<file path="src/rtl/link_pkg.sv">
// Shared definitions for the link receive/transmit path: word width,
// deserialiser state encoding and drop-counter width.
package link_pkg;

    localparam int unsigned LINK_WIDTH = 32;
    localparam int unsigned DROP_W     = 8;

    typedef enum logic [1:0] {
        WAIT_IDLE = 2'd0,
        IDLE      = 2'd1,
        SHIFT     = 2'd2,
        FULL      = 2'd3
    } rxState_e;

endpackage

</file>
<file path="src/rtl/spi_link_receiver_if.sv">
// Word handshake between a link receiver (master) and the node's receiver queue (slave).
interface spi_link_receiver_if #(
    parameter int unsigned WIDTH = 32
);

    logic [WIDTH-1:0] out_data;
    logic             out_check;
    logic             out_ack;

    modport master (output out_data, output out_check, input out_ack);
    modport slave  (input out_data, input out_check, output out_ack);

endinterface

</file>
<file path="src/rtl/link_fifo.sv">
// Single-clock FIFO with a registered head that holds the last popped word
// while empty.
module link_fifo #(
    parameter int unsigned WIDTH = 32,
    parameter int unsigned DEPTH = 4
) (
    input  logic             clk,
    input  logic             reset,
    input  logic             push,
    input  logic [WIDTH-1:0] pushData,
    input  logic             pop,
    output logic             full,
    output logic             empty,
    output logic [WIDTH-1:0] head
);

    localparam int unsigned PTR_W = $clog2(DEPTH);

    logic [WIDTH-1:0] mem [DEPTH];
    logic [PTR_W-1:0] wrPtr;
    logic [PTR_W-1:0] rdPtr;
    logic [PTR_W-1:0] rdNext;
    logic [PTR_W:0]   count;
    logic [PTR_W:0]   countNext;
    logic             doPush;
    logic             doPop;

    assign empty  = (count == '0);
    assign full   = (count == (PTR_W + 1)'(DEPTH));
    assign doPop  = pop & ~empty;
    assign doPush = push & (~full | doPop);
    assign rdNext = doPop ? rdPtr + PTR_W'(1) : rdPtr;

    always_comb begin
        countNext = count;
        case ({doPush, doPop})
            2'b10:   countNext = count + 1'b1;
            2'b01:   countNext = count - 1'b1;
            default: countNext = count;
        endcase
    end

    always_ff @(posedge clk) begin
        if (doPush) begin
            mem[wrPtr] <= pushData;
        end
    end

    // Head is registered; a word written into the slot becoming head bypasses memory.
    always_ff @(posedge clk) begin
        if (reset) begin
            wrPtr <= '0;
            rdPtr <= '0;
            count <= '0;
            head  <= '0;
        end else begin
            if (doPush) begin
                wrPtr <= wrPtr + PTR_W'(1);
            end
            rdPtr <= rdNext;
            count <= countNext;
            if (countNext != '0) begin
                head <= (doPush && (wrPtr == rdNext)) ? pushData : mem[rdNext];
            end
        end
    end

endmodule

</file>
<file path="src/rtl/spi_link_receiver.sv">
// Link receive front end: synchronises neighbour SPI lines, deserialises
// MSB-first frames and queues complete words for the node.
module spi_link_receiver
    import link_pkg::*;
#(
    parameter int unsigned WIDTH       = LINK_WIDTH,
    parameter int unsigned DEPTH       = 4,
    parameter int unsigned SYNC_STAGES = 2
) (
    input  logic                clk,
    input  logic                reset,
    input  logic                spi_clk,
    input  logic                spi_cs,
    input  logic                spi_data,
    spi_link_receiver_if.master link,
    output logic                frame_err,
    output logic                overflow,
    output logic [DROP_W-1:0]   drop_count
);

    localparam int unsigned CNT_W    = $clog2(WIDTH + 1);
    localparam int unsigned SETTLE   = SYNC_STAGES + 1;
    localparam int unsigned SETTLE_W = $clog2(SETTLE + 1);

    logic [SYNC_STAGES-1:0] clkSync;
    logic [SYNC_STAGES-1:0] csSync;
    logic [SYNC_STAGES-1:0] dataSync;
    logic                   clkDly;
    logic                   csDly;
    logic [SETTLE_W-1:0]    settleCnt;

    logic sclkS, csS, dataS, sclkRise, csRise, csFall, settled;

    rxState_e         state, stateNext;
    logic [WIDTH-1:0] shiftReg, shiftNext;
    logic [CNT_W-1:0] bitCnt, cntNext;
    logic             bad, badNext;
    logic             pushReq, errReq;

    logic fifoFull, fifoEmpty, popReq, ovfNow;

    assign sclkS    = clkSync[SYNC_STAGES-1];
    assign csS      = csSync[SYNC_STAGES-1];
    assign dataS    = dataSync[SYNC_STAGES-1];
    assign sclkRise = sclkS & ~clkDly;
    assign csRise   = csS & ~csDly;
    assign csFall   = ~csS & csDly;
    assign settled  = (settleCnt == SETTLE_W'(SETTLE));

    // The settle count keeps WAIT_IDLE from trusting the cleared synchronisers,
    // so a frame already active at reset is not mistaken for idle.
    always_ff @(posedge clk) begin
        if (reset) begin
            clkSync   <= '0;
            csSync    <= '0;
            dataSync  <= '0;
            clkDly    <= 1'b0;
            csDly     <= 1'b0;
            settleCnt <= '0;
        end else begin
            clkSync  <= {clkSync[SYNC_STAGES-2:0], spi_clk};
            csSync   <= {csSync[SYNC_STAGES-2:0], spi_cs};
            dataSync <= {dataSync[SYNC_STAGES-2:0], spi_data};
            clkDly   <= sclkS;
            csDly    <= csS;
            if (!settled) begin
                settleCnt <= settleCnt + 1'b1;
            end
        end
    end

    always_ff @(posedge clk) begin
        if (reset) begin
            state    <= WAIT_IDLE;
            shiftReg <= '0;
            bitCnt   <= '0;
            bad      <= 1'b0;
        end else begin
            state    <= stateNext;
            shiftReg <= shiftNext;
            bitCnt   <= cntNext;
            bad      <= badNext;
        end
    end

    always_comb begin
        stateNext = state;
        shiftNext = shiftReg;
        cntNext   = bitCnt;
        badNext   = bad;
        pushReq   = 1'b0;
        errReq    = 1'b0;
        case (state)
            WAIT_IDLE: begin
                if (settled && !csS) stateNext = IDLE;
            end
            IDLE: begin
                if (csRise) begin
                    stateNext = SHIFT;
                    cntNext   = '0;
                    badNext   = 1'b0;
                end
            end
            SHIFT: begin
                if (csFall) begin
                    errReq    = 1'b1;
                    stateNext = IDLE;
                end else if (sclkRise) begin
                    shiftNext = {shiftReg[WIDTH-2:0], dataS};
                    cntNext   = bitCnt + 1'b1;
                    if (bitCnt == CNT_W'(WIDTH - 1)) stateNext = FULL;
                end
            end
            FULL: begin
                if (csFall) begin
                    pushReq   = ~bad;
                    errReq    = bad;
                    stateNext = IDLE;
                end else if (sclkRise) begin
                    badNext = 1'b1;
                end
            end
            default: stateNext = WAIT_IDLE;
        endcase
    end

    assign popReq = link.out_ack & ~fifoEmpty;
    assign ovfNow = pushReq & fifoFull & ~popReq;

    link_fifo #(
        .WIDTH (WIDTH),
        .DEPTH (DEPTH)
    ) u_fifo (
        .clk      (clk),
        .reset    (reset),
        .push     (pushReq),
        .pushData (shiftReg),
        .pop      (popReq),
        .full     (fifoFull),
        .empty    (fifoEmpty),
        .head     (link.out_data)
    );

    assign link.out_check = ~fifoEmpty;

    always_ff @(posedge clk) begin
        if (reset) begin
            frame_err  <= 1'b0;
            overflow   <= 1'b0;
            drop_count <= '0;
        end else begin
            frame_err <= errReq;
            overflow  <= ovfNow;
            if ((errReq || ovfNow) && (drop_count != '1)) begin
                drop_count <= drop_count + 1'b1;
            end
        end
    end

endmodule

</file>
<file path="src/flat_wrapper.sv">
// flat-port wrapper written by rule: the top's interface ports become plain ports
module spi_link_receiver_flat import link_pkg::*;
#(
    parameter int unsigned WIDTH       = LINK_WIDTH,
    parameter int unsigned DEPTH       = 4,
    parameter int unsigned SYNC_STAGES = 2
)
  (clk, reset, spi_clk, spi_cs, spi_data, frame_err, overflow, drop_count, link_out_data, link_out_check, link_out_ack);
  spi_link_receiver_if #(.WIDTH(WIDTH)) link_i ();
  input  logic clk;
  input  logic reset;
  input  logic spi_clk;
  input  logic spi_cs;
  input  logic spi_data;
  output logic frame_err;
  output logic overflow;
  output logic [DROP_W-1:0] drop_count;
  output wire logic [$bits(link_i.out_data)-1:0] link_out_data;
  output wire logic [$bits(link_i.out_check)-1:0] link_out_check;
  input wire logic [$bits(link_i.out_ack)-1:0] link_out_ack;
  assign link_out_data = link_i.out_data;
  assign link_out_check = link_i.out_check;
  assign link_i.out_ack = link_out_ack;
  spi_link_receiver #(.WIDTH(WIDTH), .DEPTH(DEPTH), .SYNC_STAGES(SYNC_STAGES)) u_core (.clk(clk), .reset(reset), .spi_clk(spi_clk), .spi_cs(spi_cs), .spi_data(spi_data), .link(link_i), .frame_err(frame_err), .overflow(overflow), .drop_count(drop_count));
endmodule
</file>
<file path="config.mk">
export PLATFORM = ihp-sg13g2
export DESIGN_NAME = spi_link_receiver_flat
export DESIGN_NICKNAME = d
export VERILOG_FILES = /design/src/rtl/link_pkg.sv /design/src/rtl/spi_link_receiver_if.sv /design/src/rtl/link_fifo.sv /design/src/rtl/spi_link_receiver.sv /design/src/flat_wrapper.sv
export SDC_FILE = /design/constraint.sdc
export NUM_CORES = 1
export LEC_CHECK = 0
export BUFFER_PORTS_ARGS = -buffer_cell sg13g2_buf_2
export CAP_MARGIN = 25
export CORE_UTILIZATION = 60
export CTS_CLUSTER_SIZE = 4
export DETAILED_ROUTE_END_ITERATION = 7
export PLACE_DENSITY = 0.92
export SYNTH_ARGS = -nofsm -noshare
export SYNTH_HDL_FRONTEND = slang
export SYNTH_SLANG_ARGS = --single-unit
export TNS_END_PERCENT = 5
</file>
<file path="constraint.sdc">
create_clock -name clk -period 2.1 [get_ports clk]
set_input_delay 0.21 -clock clk [delete_from_list [all_inputs] [get_ports clk]]
set_output_delay 0.21 -clock clk [all_outputs]
set_load 0.01 [all_outputs]
</file>
### Word-level counts from Yosys, hierarchy flattened

Memory sizes are Yosys's and may differ from the RTL's. A register that Yosys moved wholly into a read port is not among the register bits.
Cells that the tools add are included.

* add/subtract/negate cells: 7
* multipliers: 0
* divide/modulo/power cells: 0
* $lt $le $gt $ge: 0
* equal/unequal tests: 18
* shifts and indexed selects: 0
* muxes and demuxes: 24
* bitwise logic cells: 17
* reduce and logical (&&, ||, !) cells: 13

Operators by type and width (count)
* 6-bit two-way mux: 3
* 2-bit two-way mux: 7
* 6-bit case mux with 2 select lines: 1
* 2-bit by 1-bit != test with 1-bit output (second input constant): 5
* 1-bit two-way mux: 9
* 8-bit by 1-bit adder with 8-bit output (second input constant): 1
* 1-bit AND: 8
* 2-bit equality test (second input constant): 4
* 8-bit != test (second input constant): 1
* 1-bit NOT: 8
* 2-bit case mux with 4 select lines: 1
* 4-bit AND reduction: 2
* 2-bit by 1-bit adder with 2-bit output (second input constant): 3
* 6-bit by 1-bit adder with 6-bit output (second input constant): 1
* 6-bit by 5-bit equality test with 1-bit output (second input constant): 1
* 3-bit by 1-bit != test with 1-bit output (second input constant): 2
* 3-bit case mux with 2 select lines: 1
* 5-bit AND reduction: 1
* 2-bit by 1-bit equality test with 1-bit output (second input constant): 2
* 2-bit != test (second input constant): 2
* 1-bit case mux with 2 select lines: 2
* 2-bit nonzero test: 2
* 3-bit by 1-bit adder with 3-bit output (second input constant): 1
* 3-bit equality test (second input constant): 1
* other kinds (9): 10

* bits in registers: 68
* bits in latches: 0
* memory bits (writable): 128
* ROM bits: 0
* bits of input ports: 6
* word-level logic and storage cells: 96
* memories kept: 1

Memory list
* u_core.u_fifo.mem: words 4, width 32, rd ports 1, clocked after memory_dff 1, wr ports 1, line link_fifo.sv:19 `logic [WIDTH-1:0] mem [DEPTH];`

### Depth between registers and ports, before layout

Gate-level depths: netlist of run 1.

* word-level depth: 9
* depth in mapped cells: 11
* mapped depth without buffers: 7

### Hierarchy

From an unflattened synthesis of run 1, not the netlist that was laid out.

* cells, all modules: 1191
* area, all modules: 20786.2 um^2

By module, submodules not included
* link_fifo: instances 1, cells an instance 894, area an instance 15631.6 um^2, sequential area each 8181.1 um^2
* spi_link_receiver: instances 1, cells an instance 297, area an instance 5154.6 um^2, sequential area each 2988.3 um^2

### Worst setup path after synthesis of run 1

Ideal clock, no wire load.

* path type: reg2reg
* start point: register u_core.u_fifo.count[1]
* end point: register u_core.u_fifo.head[0], read port of u_core.u_fifo.mem
* library setup time: 125 ps
* arrival time: 1268 ps
* required time: 1975 ps
* path slack: 708 ps
* cell stages (with the launch flop): 9
* period minus slack after synthesis: 1392 ps
* path through: dfrbpq_1 buf_16 nor3_2 inv_4 nand2_2 buf_2 mux4_1 a221oi_1 o21ai_1

* word-level cells in the longest chain between the ends: 9

RTL lines
* from (decl): line link_fifo.sv:23 `logic [PTR_W:0] count;`
* from (signal assigned): line link_fifo.sv:61 `count <= countNext;`
* 3-bit zero test (*): line link_fifo.sv:28 `assign empty = (count == '0);`
* 1-bit NOT (*)
* net link_out_check: line flat_wrapper.sv:19 `output wire logic [$bits(link_i.out_check)-1:0] link_out_check;`
* 1-bit AND: line spi_link_receiver.sv:127 `assign popReq = link.out_ack & ~fifoEmpty;`
* 1-bit AND (*): line link_fifo.sv:30 `assign doPop = pop & ~empty;`
* 1-bit bitwise OR: line link_fifo.sv:31 `assign doPush = push & (~full | doPop);`
* 1-bit AND: line link_fifo.sv:31
* 2-bit by 1-bit equality test with 1-bit output / 2-bit equality test (equally long branches): line link_fifo.sv:36 `case ({doPush, doPop})`
* 3-bit case mux with 2 select lines: line link_fifo.sv:36
* 3-bit nonzero test: line link_fifo.sv:62 `if (countNext != '0) begin`
* to (decl): line link_fifo.sv:14 `output logic [WIDTH-1:0] head`

The timed path passes the listed nets; every way through them passes the cells marked *.
A chain may end at the register's enable or synchronous reset.

### Worst setup path after layout of run 1

* start point: register u_core.state[0]
* end point: register u_core.shiftReg[18]

* word-level cells in the longest chain between the ends: 2

RTL lines
* from (decl): line spi_link_receiver.sv:34 `rxState_e state, stateNext;`
* from (signal assigned): line spi_link_receiver.sv:79 `state <= stateNext;`
* 2-bit equality test: line spi_link_receiver.sv:93 `case (state)`
* 3-bit AND reduction (no source line)
* to (signal assigned): line spi_link_receiver.sv:80 `shiftReg <= shiftNext;`
* to (decl): line spi_link_receiver.sv:35 `logic [WIDTH-1:0] shiftReg, shiftNext;`

No other way between the ends.

==> results of run 1 <==
[sequential cells by signal, indices dropped and copies added, names as in the netlist]
name and flops:
u_core.csDly 1, u_core.u_fifo.wrPtr 2, u_core.u_fifo.mem 128, u_core.shiftReg 32
u_core.clkSync 2, u_core.state 2, u_core.drop_count 8, u_core.bitCnt 6
u_core.dataSync 2, u_core.settleCnt 2, u_core.frame_err 1, u_core.clkDly 1
u_core.bad 1, u_core.overflow 1, u_core.u_fifo.head 32, u_core.u_fifo.count 3
u_core.csSync 2, u_core.u_fifo.rdPtr 2
[path summary, 6_finish.rpt]
| check | start | to | depth (start not counted) |
|---|---|---|---|
| max | u_core.state[0] | u_core.shiftReg[18] | 7 |
| min | reset | u_core.csSync[0] | 2 |
| max reg2reg | u_core.state[0] | u_core.shiftReg[18] | 7 |
| min reg2reg | u_core.clkSync[0] | u_core.clkSync[1] | 1 |
[timing repair]
item / CTS / global route
resized for setup: 0 / 0
endpoints found under the setup margin: 0 / 0
hold buffers: 3 / 0
hold endpoints to repair: 3 / 0
setup buffers: 0 / 0
[cell usage after synthesis (3+ instances only)]
cell / count
inv_1: 37
nand2b_1: 5
nand2_2: 3
buf_4: 27
or2_1: 3
buf_2: 15
mux2_1: 129
buf_1: 28
buf_8: 46
nand2_1: 107
mux4_1: 31
xnor2_1: 6
xor2_1: 7
o21ai_1: 135
nor2_2: 3
dfrbpq_1: 228
a21oi_1: 84
nor2_1: 91
and2_1: 10
nor3_1: 11
a221oi_1: 35
buf_16: 5
nor2b_1: 14
nand3_1: 10
or3_1: 3
nand3b_1: 4
[logic make-up after synthesis]
kind of cell | count (synthesis)
AOI/OAI and AO/OA | 257
xor gates and xnor gates | 13
buffers and inverters | 163
DFF | 228
muxes | 160
other | 1
and+or+nand+nor | 276
[report_power, final]
part           internal, mW  switching, mW
Combinational        0.0199         0.0908
Sequential             5.90        0.00409
Clock                  5.54           1.91
[through the flow]
stage | worst slack [ns] | instance area, µm² | cells | power (mW) | util
2_1_floorplan | 0.7076 | 23590 | 1325 | 6.023 | -
3_3_place_gp | 0.4191 | 22890 | 1365 | 6.033 | 0.6357
3_5_place_dp | 0.3268 | 22890 | 1365 | 6.035 | 0.6357
4_1_cts | 0.2825 | 26600 | 1449 | 13.46 | 0.7384
5_1_grt | 0.1267 | 26600 | 1449 | 13.70 | 0.7384
6_report | 0.2301 | 26600 | 1449 | 13.48 | 0.7384
[layout make-up]
| type | instances | area share |
|---|---|---|
| Tie cell | 228 | 0.06222 |
| Clock buffer | 81 | 0.1373 |
| Multi-Input combinational cell | 706 | 0.3185 |
| Inverter | 41 | 0.008937 |
| Sequential cell | 228 | 0.4200 |
| Timing Repair Buffer | 165 | 0.05301 |
[routing by layer]
layer | vias up | GRT usage | share of wire
Metal1 | 4516 | - | -
Metal2 | 4516 | 0.3266 | 0.52
Metal3 | 675 | 0.1522 | 0.37
Metal4 | 14 | 0.01540 | 0.11
Metal5 | - | 0 | 0.0012
==> impl_metrics.env, run 1 <==
export IMPL_synth_warnings=1
export IMPL_rsz0062_at_grt="false"
export IMPL_antenna_found_initial=0
export IMPL_tap_cells=0
export IMPL_num_vias=9721
export IMPL_holdWs_ns=0.02307
export IMPL_ys_ff_latch=228
export IMPL_cp_required_ns=2.35
export IMPL_finalCritPeriodShare=0.8904
export IMPL_syn_area_per_cell_um2=19.98
export IMPL_remaining_drc_errors=0
export IMPL_syn2layout_area_growth_pct=21.20
export IMPL_place_gp_congestion=0.4808
export IMPL_drt_iter0_drc=911
export IMPL_htree_num_levels=4
export IMPL_synth_compound_area_share=0.1153
export IMPL_numCtsBuffers=74
export IMPL_drtAntennaViolNets=0
export IMPL_setup_viol=0
export IMPL_muxShareOfSynthArea=0.1605
export IMPL_wl_metal4_mm=4.877
export IMPL_synth_comb_area_leader="multiplexers"
export IMPL_metal3_length_mm=16.94
export IMPL_end_kind="register"
export IMPL_grt_max_degree=17
export IMPL_start_util=0.6093
export IMPL_drv_fanout=1
export IMPL_die_h_um=226.2
export IMPL_status="finished with violations"
export IMPL_die_w_um=226.2
export IMPL_yosys_area_share_simple=0.1017
export IMPL_wl_metal2_mm=23.98
export IMPL_wirelength_mm=45.85
export IMPL_antenna_cells=0
export IMPL_drive_gt1_frac=0.1097
export IMPL_hold_viol=0
export IMPL_grt_overflow_total=0
export IMPL_tightest_slew_ns=0.5758
export IMPL_dpl_hpwl_mm=27.44
export IMPL_grt_usage=0.1183
export IMPL_path_class="register to register"
export IMPL_finClkSkew_ns=0.006915
export IMPL_cellLeakagePower_nw=841.9
export IMPL_synth_top_cell_by_area="dfrbpq_1"
export IMPL_seq_area_mm2=0.01117
export IMPL_pin_count=49
export IMPL_maxCapViolCount=0
export IMPL_viasPerCell=6.709
export IMPL_cpLargestDelayFamily="simple AND/OR/NAND/NOR gates"
export IMPL_synthTopCellsByArea="dfrbpq_1, mux2_1, o21ai_1, mux4_1, buf_8"
export IMPL_power_density_mw_per_mm2=506.7
export IMPL_coreArea_mm2=0.03602
export IMPL_dr_pass1_iters=5
export IMPL_rrSetupSlack_ns=0.23
export IMPL_final_cell_mix="dfrbpq_1, tiehi, o21ai_1, mux2_1, nand2_1"
export IMPL_synth_distinct_cells=40
export IMPL_slew_violations=0
export IMPL_grt_pass1_vias=9471
export IMPL_grt_pass1_wl_mm=70.07
export IMPL_fmax_ghz=0.5348
export IMPL_wire_per_inst_um=31.64
export IMPL_hp_class="primary input to register"
export IMPL_insertion_delay_ns=0.39
export IMPL_numPortBuffers=48
export IMPL_dieArea_mm2=0.05118
export IMPL_multiInputGateArea_mm2=0.008471
export IMPL_crit_fanout=8
export IMPL_ys_flop_type="dfrbpq_1"
export IMPL_clock_sinks=228
export IMPL_clkTransAtPathRegs_ns=0.02
export IMPL_num_rows=50
export IMPL_cts_tree="done"
export IMPL_ir_drop_mv=6.656
export IMPL_slew_headroom=0.7704
export IMPL_fin_crit_ns=1.870
export IMPL_synth_top_area_frac=0.5090
export IMPL_path_cells="inv_1, nand2_1, nor3_1, buf_1, buf_1, nand2_1, a21oi_1"
export IMPL_yosys_area_share_xor_xnor=0.008599
export IMPL_fillCellCount=1263
export IMPL_cp_num_buf_inv=3
export IMPL_ys_seq_area_frac=0.5090
export IMPL_startpoint_type="register"
export IMPL_cpPeakStageDelay_ns=0.50
export IMPL_clk_path_buf_depth=3
export IMPL_cp_slowest_cell="nor3_1"
export IMPL_cp_arrival_ns=2.12
export IMPL_violations="fanout limit"
export IMPL_clockRootBuffer="buf_8"
export IMPL_nNetsFinal=1450
export IMPL_fin_setup_tns_ns=0
export IMPL_synth_area_mm2=0.02194
export IMPL_postSynthCellCount=1098
(Power assumes the default switching activity.)
==> inputs of run 2 (changes only) <==
Settings changed: ABC_AREA set to 1, GPL_TIMING_DRIVEN set to 0, HOLD_SLACK_MARGIN set to 0.08.
==> impl_metrics.env, run 2 <==
export IMPL_status="finished with violations"
export IMPL_violations="fanout limit, setup timing"
export IMPL_slew_violations=0
export IMPL_coreArea_mm2=0.03336
export IMPL_drive_gt1_frac=0.1199
export IMPL_holdCritStartpoint="u_core.dataSync[0]"
export IMPL_yosys_area_share_xor_xnor=0.002141
export IMPL_pin_count=49
export IMPL_grt_usage=0.1732
export IMPL_grt_pass1_vias=11940
export IMPL_finalCritPeriodShare=1.025
export IMPL_hold_viol=0
export IMPL_muxShareOfSynthArea=0
export IMPL_cp_required_ns=2.32
export IMPL_fin_setup_tns_ns=-0.1639
export IMPL_drt_iter0_drc=1648
export IMPL_grt_pass1_wl_mm=93.59
export IMPL_synth_top_cell_by_area="dfrbpq_1"
export IMPL_wl_metal2_mm=28.06
export IMPL_cts_tree="done"
export IMPL_wl_metal4_mm=14.54
export IMPL_yosysMostFrequentCell="nand2_1"
export IMPL_dieArea_mm2=0.04801
export IMPL_drv_fanout=1
export IMPL_viasPerCell=7.213
export IMPL_clock_sinks=228
export IMPL_ys_seq_area_frac=0.5492
export IMPL_wire_per_inst_um=37.66
export IMPL_finClkSkew_ns=0.01126
export IMPL_antenna_found_initial=0
export IMPL_setup_viol=7
export IMPL_insertion_delay_ns=0.40
export IMPL_rsz0062_at_grt="true"
export IMPL_crit_start="u_core.csSync[1]"
export IMPL_wirelength_mm=67.22
export IMPL_yosys_area_share_simple=0.2858
export IMPL_metal3_length_mm=23.89
export IMPL_crit_fanout=8
export IMPL_die_h_um=219.1
export IMPL_start_util=0.6098
export IMPL_ys_flop_type="dfrbpq_1"
export IMPL_stdcell_count=1785
export IMPL_setup_slack_ns=-0.05275
export IMPL_synth_compound_area_share=0.09527
export IMPL_slew_headroom=0.8468
export IMPL_antenna_cells=0
export IMPL_place_gp_congestion=0.4374
export IMPL_synthTopCellsByCount="nand2_1, dfrbpq_1, o21ai_1"
export IMPL_tightest_slew_ns=0.3841
export IMPL_tap_cells=0
export IMPL_die_w_um=219.1
export IMPL_fillCellCount=988
export IMPL_dr_pass1_iters=5
export IMPL_numCtsBuffers=74
export IMPL_dpl_hpwl_mm=33.56
export IMPL_syn_area_per_cell_um2=15.30
export IMPL_maxCapViolCount=0
export IMPL_clkTransAtPathRegs_ns=0.02
export IMPL_clk_path_buf_depth=3
export IMPL_clockRootBuffer="buf_8"
export IMPL_ir_drop_mv=7.543
export IMPL_numPortBuffers=48
export IMPL_cp_arrival_ns=2.38
export IMPL_final_common_cell="nand2_1"
export IMPL_synth_distinct_cells=23
export IMPL_remaining_drc_errors=0
export IMPL_nNetsFinal=1786
export IMPL_num_vias=12880
export IMPL_fin_crit_ns=2.153
export IMPL_end_kind="register"
export IMPL_drtAntennaViolNets=0
export IMPL_synth_warnings=1
export IMPL_power_mw=19.26
export IMPL_final_cell_mix="nand2_1, dfrbpq_1, tiehi, o21ai_1, nand3_1"
export IMPL_synth_top_area_frac=0.5492
export IMPL_cellLeakagePower_nw=675.7
export IMPL_top_register="u_core.u_fifo.mem"
export IMPL_path_class="register to register"
export IMPL_largest_reg_flops=128
export IMPL_num_rows=48
export IMPL_ys_ff_latch=228
export IMPL_synth_area_mm2=0.02034
export IMPL_grt_overflow_total=0
export IMPL_rr_startpoint="u_core.csSync[1]"
export IMPL_synth_comb_area_leader="simple AND/OR/NAND/NOR gates"
export IMPL_htree_num_levels=4
export IMPL_hp_class="register to register"
export IMPL_syn2layout_area_growth_pct=32.59
export IMPL_power_density_mw_per_mm2=714.2
export IMPL_grt_max_degree=17
export IMPL_fmax_ghz=0.4645
export IMPL_place_inst=1694
export IMPL_synthTopCellsByArea="dfrbpq_1, nand2_1, o21ai_1, nand3_1, nand3b_1"
export IMPL_startpoint_type="register"
export IMPL_postSynthCellCount=1329
export IMPL_dpl_worst_slack_ns=0.03654
export IMPL_largest_registers="u_core.u_fifo.mem x128, u_core.shiftReg x32, u_core.u_fifo.head x32"
==> run 2: cell types whose count changed in the layout (fill, tap and decap cells not counted), moves of 27 or more <==
cell	delta
mux2_1	-129
a21oi_1	-40
inv_1	+59
nand3b_1	+60
a221oi_1	-34
buf_2	+45
o21ai_1	+32
nand3_1	+128
nand2b_1	+64
mux4_1	-31
nand2_1	+170
buf_1	+27
==> run 2: final cells by class <==
type / count / area [µm²] / area share
Sequential cell: 228 / 11170 / 0.4142
Inverter: 100 / 551.6 / 0.02045
Tie cell: 228 / 1655 / 0.06136
Buffer: 96 / 825.6 / 0.03061
Timing Repair Buffer: 148 / 1292 / 0.04790
Clock buffer: 81 / 3652 / 0.1354
Multi-Input combinational cell: 904 / 7822 / 0.2900
==> run 2: what timing repair did <==
action / CTS / global route
hold endpoints to repair: 4 / 0
setup endpoints to repair: 32 / 129
hold buffers: 4 / 0
setup buffers: 0 / 6
resized for setup: 9 / 36
pin swaps: 0 / 3
==> run 2: cells by family (layout without fill, tap and decap cells) <==
family / Yosys count / after routing
AND/OR/NAND/NOR: 688 / 688
flip-flops: 228 / 228
AO/OA/AOI/OAI: 213 / 213
buffers and inverters: 196 / 425
XOR/XNOR: 3 / 3
other: 1 / 228
==> run 2: layer usage <==
metal   vias to the layer above  part of all wire  track usage
Metal2                     5838              0.42       0.4401
Metal3                     1705              0.36       0.2192
Metal4                      125              0.22      0.06315
Metal1                     5208                 -            -
Metal5                        -             0.011     0.001889
==> run 2: worst max-delay path: stages (launching register included) <==
cell and delay [ns]:
dfrbpq_1 0.20, inv_2 0.06, nand3_1 0.18, nor2b_2 0.19
nand2_2 0.14, nor2_2 0.18, nand2_1 0.14, buf_1 0.13
buf_1 0.19, buf_2 0.15, buf_1 0.21, o21ai_1 0.22
==> run 2: worst paths after layout <==
check / endpoint / slack, ns / cells past startpoint
min reg2reg: u_core.dataSync[1] / 0.27 / 1
max: u_core.u_fifo.mem[1][18] / -0.05 / 11
min: u_core.dataSync[1] / 0.27 / 1
max reg2reg: u_core.u_fifo.mem[1][18] / -0.05 / 11
==> run 2: stage by stage <==
step / hold slack (ns) / cell area [µm²] / util
after floorplan: 0.2464 / 21990 / -
after global placement: 0.2477 / 22420 / 0.6722
after detailed placement: 0.2500 / 23080 / 0.6918
after CTS: 0.2176 / 26820 / 0.8040
after global routing: 0.2557 / 26970 / 0.8085
final: 0.2686 / 26970 / 0.8085
==> run 2: power breakdown <==
group          total [mW]  internal [mW]  switching (mW)
Sequential           6.44           6.32           0.113
Combinational        5.18           1.82            3.37
Clock                7.64           5.55            2.09
